<file path="src/rtl/chacha_block_sched.sv">
// ChaCha block scheduler: loads 16 words, drives an external QR datapath, drains results.
// Define CHACHA_FEEDFORWARD_EN to add the input copy bank and output feed-forward.
module chacha_block_sched #(
  parameter int DOUBLE_ROUNDS = 10
) (
  input  logic        clk,
  input  logic        rst_n,
  input  logic        in_valid,
  output logic        in_ready,
  input  logic [31:0] in_data,
  output logic        out_valid,
  input  logic        out_ready,
  output logic [31:0] out_data,
  output logic        busy,
  output logic        qr_sel,
  output logic [31:0] qr_a_o,
  output logic [31:0] qr_b_o,
  output logic [31:0] qr_c_o,
  output logic [31:0] qr_d_o,
  input  logic [31:0] qr_a_i,
  input  logic [31:0] qr_b_i,
  input  logic [31:0] qr_c_i,
  input  logic [31:0] qr_d_i
);

  typedef enum logic [1:0] {
    LOAD  = 2'd0,
    RUN   = 2'd1,
    DRAIN = 2'd2
  } state_t;

  localparam logic [3:0] LAST_RND = 4'(DOUBLE_ROUNDS - 1);

  state_t      state, state_nxt;
  logic [3:0]  idx;
  logic [3:0]  step;
  logic [3:0]  rnd;
  logic [31:0] x [16];

  logic [1:0]  slot;
  logic        diag;
  logic [1:0]  ob, oc, od;
  logic [3:0]  ia, ib, ic, id;

  // step[3] picks column/diagonal, step[2:1] the slot, step[0] the QR half
  always_comb begin
    slot = step[2:1];
    diag = step[3];
    ob   = slot + (diag ? 2'd1 : 2'd0);
    oc   = slot + (diag ? 2'd2 : 2'd0);
    od   = slot + (diag ? 2'd3 : 2'd0);
    ia   = {2'b00, slot};
    ib   = {2'b01, ob};
    ic   = {2'b10, oc};
    id   = {2'b11, od};
  end

  assign qr_a_o    = x[ia];
  assign qr_b_o    = x[ib];
  assign qr_c_o    = x[ic];
  assign qr_d_o    = x[id];
  assign qr_sel    = (state == RUN) && step[0];
  assign in_ready  = (state == LOAD);
  assign out_valid = (state == DRAIN);
  assign busy      = (state != LOAD);

  always_comb begin
    state_nxt = state;
    unique case (state)
      LOAD:
        if (in_valid && idx == 4'd15)
          state_nxt = RUN;
      RUN:
        if (step == 4'd15 && rnd == LAST_RND)
          state_nxt = DRAIN;
      DRAIN:
        if (out_ready && idx == 4'd15)
          state_nxt = LOAD;
      default:
        state_nxt = LOAD;
    endcase
  end

  always_ff @(posedge clk) begin
    if (!rst_n) begin
      state <= LOAD;
      idx   <= 4'd0;
      step  <= 4'd0;
      rnd   <= 4'd0;
      for (int i = 0; i < 16; i++)
        x[i] <= 32'd0;
    end else begin
      state <= state_nxt;
      unique case (state)
        LOAD:
          if (in_valid) begin
            x[idx] <= in_data;
            idx    <= idx + 4'd1;
          end
        RUN: begin
          x[ia] <= qr_a_i;
          x[ib] <= qr_b_i;
          x[ic] <= qr_c_i;
          x[id] <= qr_d_i;
          step  <= step + 4'd1;
          if (step == 4'd15)
            rnd <= (rnd == LAST_RND) ? 4'd0 : rnd + 4'd1;
        end
        DRAIN:
          if (out_ready)
            idx <= idx + 4'd1;
        default: ;
      endcase
    end
  end

`ifdef CHACHA_FEEDFORWARD_EN
  logic [31:0] init [16];

  always_ff @(posedge clk) begin
    if (!rst_n) begin
      for (int i = 0; i < 16; i++)
        init[i] <= 32'd0;
    end else if (state == LOAD && in_valid) begin
      init[idx] <= in_data;
    end
  end

  assign out_data = x[idx] + init[idx];
`else
  assign out_data = x[idx];
`endif

endmodule
</file>
<file path="config.mk">
export PLATFORM = asap7
export DESIGN_NAME = chacha_block_sched
export DESIGN_NICKNAME = d
export VERILOG_FILES = /design/src/rtl/chacha_block_sched.sv
export SDC_FILE = /design/constraint.sdc
export NUM_CORES = 1
export LEC_CHECK = 0
export BUFFER_PORTS_ARGS = -buffer_cell BUFx2_ASAP7_75t_R
export CORE_ASPECT_RATIO = 0.8
export CORE_UTILIZATION = 25
export CORNER = BC
export CTS_BUF_LIST = BUFx2_ASAP7_75t_R BUFx4_ASAP7_75t_R BUFx8_ASAP7_75t_R
export DETAILED_ROUTE_END_ITERATION = 12
export HOLD_SLACK_MARGIN = 3.0
export PLACE_DENSITY = 0.44
export SLEW_MARGIN = 20
export SYNTH_ARGS = -nofsm -noshare
export SYNTH_HDL_FRONTEND = slang
export SYNTH_SLANG_ARGS = --single-unit
</file>
<file path="constraint.sdc">
# times in ps, capacitances in fF
create_clock -name clk -period 720 [get_ports clk]
set_clock_uncertainty 15 [all_clocks]
set_input_delay 144 -clock clk [delete_from_list [all_inputs] [get_ports clk]]
set_output_delay 144 -clock clk [all_outputs]
set_load 10 [all_outputs]
</file>
==> insert_results.sql <==
INSERT INTO impl_metrics (metric_group, metric, value, unit) VALUES
('logic_synthesis', 'mappedNetlistNets', '3844', ''),
('clock_tree', 'ctsLongestPathBuffers', '3', ''),
('sta', 'clock.fmax', '1580', 'MHz'),
('sta', 'setup_tns', '0', 'ps'),
('sta', 'rsz0062_at_grt', 'no', ''),
('worst_setup_path', 'cp_data_required_time', '561', 'ps'),
('logic_synthesis', 'number_of_warning_messages_in_the_yosys_log', '1', ''),
('floorplan', 'rows', '140', ''),
('finish', 'antenna_diode_count', '0', ''),
('logic_synthesis', 'syn_area', '453', 'sq um'),
('placement', 'port_buffers', '327', ''),
('power_and_ir_drop', 'worst_voltage_drop_across_the_vdd_grid', '0.00155', 'V'),
('logic_synthesis', 'synth.area.top_cells', 'DFFHQNx1 34%, AO222x2 15%, AO21x1 10%', ''),
('logic_synthesis', 'post-synth-top-area-fraction', '0.342', ''),
('finish', 'nNetsFinal', '3900', ''),
('routing', 'detailed_routing_iteration_count_for_the_pre_antenna_repair_pass', '4', ''),
('worst_setup_path', 'max_stage_delay_on_crit_path', '95', 'ps'),
('sta', 'worst-slew-pin-transition', '231', 'ps'),
('clock_tree', 'ctsRootBufferMaster', 'BUFx8', ''),
('sta', 'final_hold_viol_count', '0', ''),
('sta', 'timing.final.max_slew_violations', '0', ''),
('power_and_ir_drop', 'pleak', '0.349', 'uW'),
('placement', 'pre_cts_ws', '128', 'ps'),
('finish', 'drive_gt1_frac', '0.379', ''),
('logic_synthesis', 'synth-main-ff-cell', 'DFFHQNx1', ''),
('floorplan', 'die_x', '49.6', 'microns'),
('routing', 'ant_nets', '0', ''),
('global_route', 'first_global_vias', '31748', ''),
('finish', 'layout-area-overhead-vs-synth', '6.23', '%'),
('finish', 'multiInputGateArea', '248', 'sq um'),
('sta', 'layout_setup_ws', '87.2', 'ps'),
('finish', 'num-fill-cells', '8103', ''),
('logic_synthesis', 'yosys.cell_types.count', '35', ''),
('clock_tree', 'cts_tree', 'built', ''),
('floorplan', 'die_h', '40.1', 'microns'),
('worst_setup_path', 'critPathSlowestCell', 'DFFHQNx1', ''),
('routing', 'routed_wire_length_per_instance', '4.29', 'microns'),
('clock_tree', 'holdBufCountCts', '0', ''),
('sta', 'fin_crit', '633', 'ps'),
('floorplan', 'initial_utilization', '0.252', ''),
('clock_tree', 'clock-sinks', '532', ''),
('logic_synthesis', 'postSynth.asyncResetShare', '0', ''),
('logic_synthesis', 'synthDominantAreaCellType', 'DFFHQNx1', ''),
('floorplan', 'total_i_o_pin_count', '328', ''),
('finish', 'layout.cells.most_common', 'AO21x1', ''),
('logic_synthesis', 'synth_sequential_area_ratio', '0.342', ''),
('run', 'max-cap-violations', '0', ''),
('sta', 'finalCritPeriodShare', '0.879', ''),
('logic_synthesis', 'postSynthAreaPerCell', '0.123', 'sq um'),
('clock_tree', 'clkTransAtPathRegs', '11', 'ps'),
('worst_setup_path', 'worst-path-max-fanout', '37', ''),
('global_route', 'grt_use_total', '0.102', ''),
('worst_setup_path', 'critPathArrivalTime', '474', 'ps'),
('global_route', 'grt_max_degree', '128', ''),
('worst_setup_path', 'start_kind', 'flip-flop', ''),
('worst_setup_path', 'crit_type', 'flip-flop to primary output', ''),
('floorplan', 'coreArea', '0.00180', 'sq mm'),
('routing', 'route.detailed.vias_per_inst', '9.59', ''),
('power_and_ir_drop', 'power.density_cell_area', '5330', 'mW/mm^2'),
('clock_tree', 'cts_htree_levels', '3', ''),
('logic_synthesis', 'synthCells', '3680', ''),
('routing', 'num_vias', '39628', ''),
('logic_synthesis', 'postSynthRegisterBits', '532', ''),
('global_route', 'global_route.overflow_total', '0', ''),
('worst_setup_path', 'crit_end_element', 'primary output', ''),
('clock_tree', 'worst_skew_pair_later_pin_latency', '74', 'ps'),
('routing', 'drt-total-wl', '17700', 'microns'),
('finish', 'register_area', '155', 'sq um'),
('routing', 'drc', '0', ''),
('clock_tree', 'cts_post_setup_buffers_inserted', '0', ''),
('worst_hold_path', 'hold_path_class', 'flip-flop to flip-flop', ''),
('floorplan', 'total_die_area', '0.00199', 'sq mm'),
('placement', 'globalplace.congestion', '0.564', ''),
('placement', 'dp_hpwl', '11500', 'microns'),
('worst_setup_path', 'path_cells', 'INVx3 > OA21x2 > NOR2x1 > AO21x1 > BUFx2', ''),
('routing', 'drt_first_iter_violations', '1284', ''),
('clock_tree', 'cts-buffers-inserted', '72', ''),
('outcome', 'status', 'finished, final reports clean', ''),
('finish', 'layout.cells.most_common_list', '540 x AO21x1, 528 x DFFHQNx1, 464 x INVx1, 383 x AO222x2, 365 x NAND2x1', ''),
('clock_tree', 'cts-resized-gates', '0', ''),
('sta', 'timing.slew.headroom', '0.278', ''),
('sta', 'setup-violations-final', '0', ''),
('global_route', 'first_pass_grt_wire_length', '23800', 'microns');
## cell families after synthesis
kind of cell | count (synthesis) | synth area share
buffers and inverters | 867 | 0.111
DFF | 532 | 0.342
and+or+nand+nor | 904 | 0.177
AOI/OAI and AO/OA | 1368 | 0.367
xor gates and xnor gates | 9 | 0.00322
## critical path, delay by kind of cell, from the launching register on
kind / cells / cell delay [ps]
buf+inv: 2 / 106
flops: 1 / 95
compound gates: 2 / 79
simple gates: 1 / 72
## worst paths after layout
| path | depth (start not counted) | end | startpoint | slack [ps] |
|---|---|---|---|---|
| worst min register to register | 2 | rnd[0] | rnd[0] | 33 |
| worst max register to register | 6 | x[7][4] | step[1] | 184 |
| worst min-delay path | 2 | rnd[0] | rnd[0] | 33 |
| worst max-delay path | 5 | qr_d_o[4] | step[1] | 87 |
## layout make-up
| class | count | area share |
|---|---|---|
| well taps | 351 | 0.0213 |
| inverters | 468 | 0.0427 |
| multi-input cells | 2281 | 0.515 |
| clock buffers | 112 | 0.0360 |
| flip-flops and latches | 532 | 0.322 |
| clock inverters | 9 | 0.00127 |
| repair buffers | 381 | 0.0618 |
## where the power goes
| group | internal [uW] | switching, uW | total (uW) |
|---|---|---|---|
| sequential | 1140 | 13.7 | 1150 |
| clock | 605 | 450 | 1050 |
| combinational | 127 | 237 | 363 |
| total | 1870 | 700 | 2570 |
## per-layer routing
metal	global-route usage	up-vias	wire (microns)
M1	-	13545	-
M2	0.259	22813	7680
M3	0.184	2915	7670
M4	0.0378	351	1930
M5	0.0178	2	465
M6	0	2	0
M7	0	-	3
## state kept, by name, summed over array words and instances (netlist names), named ones only
register / flops
step: 4
state: 2
x: 512
idx: 4
rnd: 4
## synth_stat cells, types with 2 or more instances
cell type / count
BUFx3: 17
DFFHQNx1: 532
AND2x2: 86
BUFx2: 374
AOI211x1: 12
XOR2x2: 2
OR3x1: 70
INVx1: 466
AO21x1: 540
OR4x1: 5
AND3x1: 150
AND5x1: 3
NOR2x1: 165
AO222x2: 383
AND4x1: 37
BUFx6f: 7
AOI21x1: 4
OR2x2: 15
AO31x2: 2
OA211x2: 361
AO21x2: 2
NOR3x1: 4
XNOR2x2: 6
OA21x2: 62
NAND2x1: 365
## metrics by stage
stage               total power (uW)  instance area, sq um   util  instances  hold slack, ps
floorplan                       1450                   453      -       3680            30.6
global placement                1550                   463  0.257       4010            32.2
detailed placement              1540                   463  0.257       4010            32.4
CTS                             2570                   481  0.267       4131            32.9
global route                    2630                   482  0.268       4134            35.6
finish                          2570                   482  0.268       4134            32.9
No activity file was read; power rests on OpenSTA's default activity.
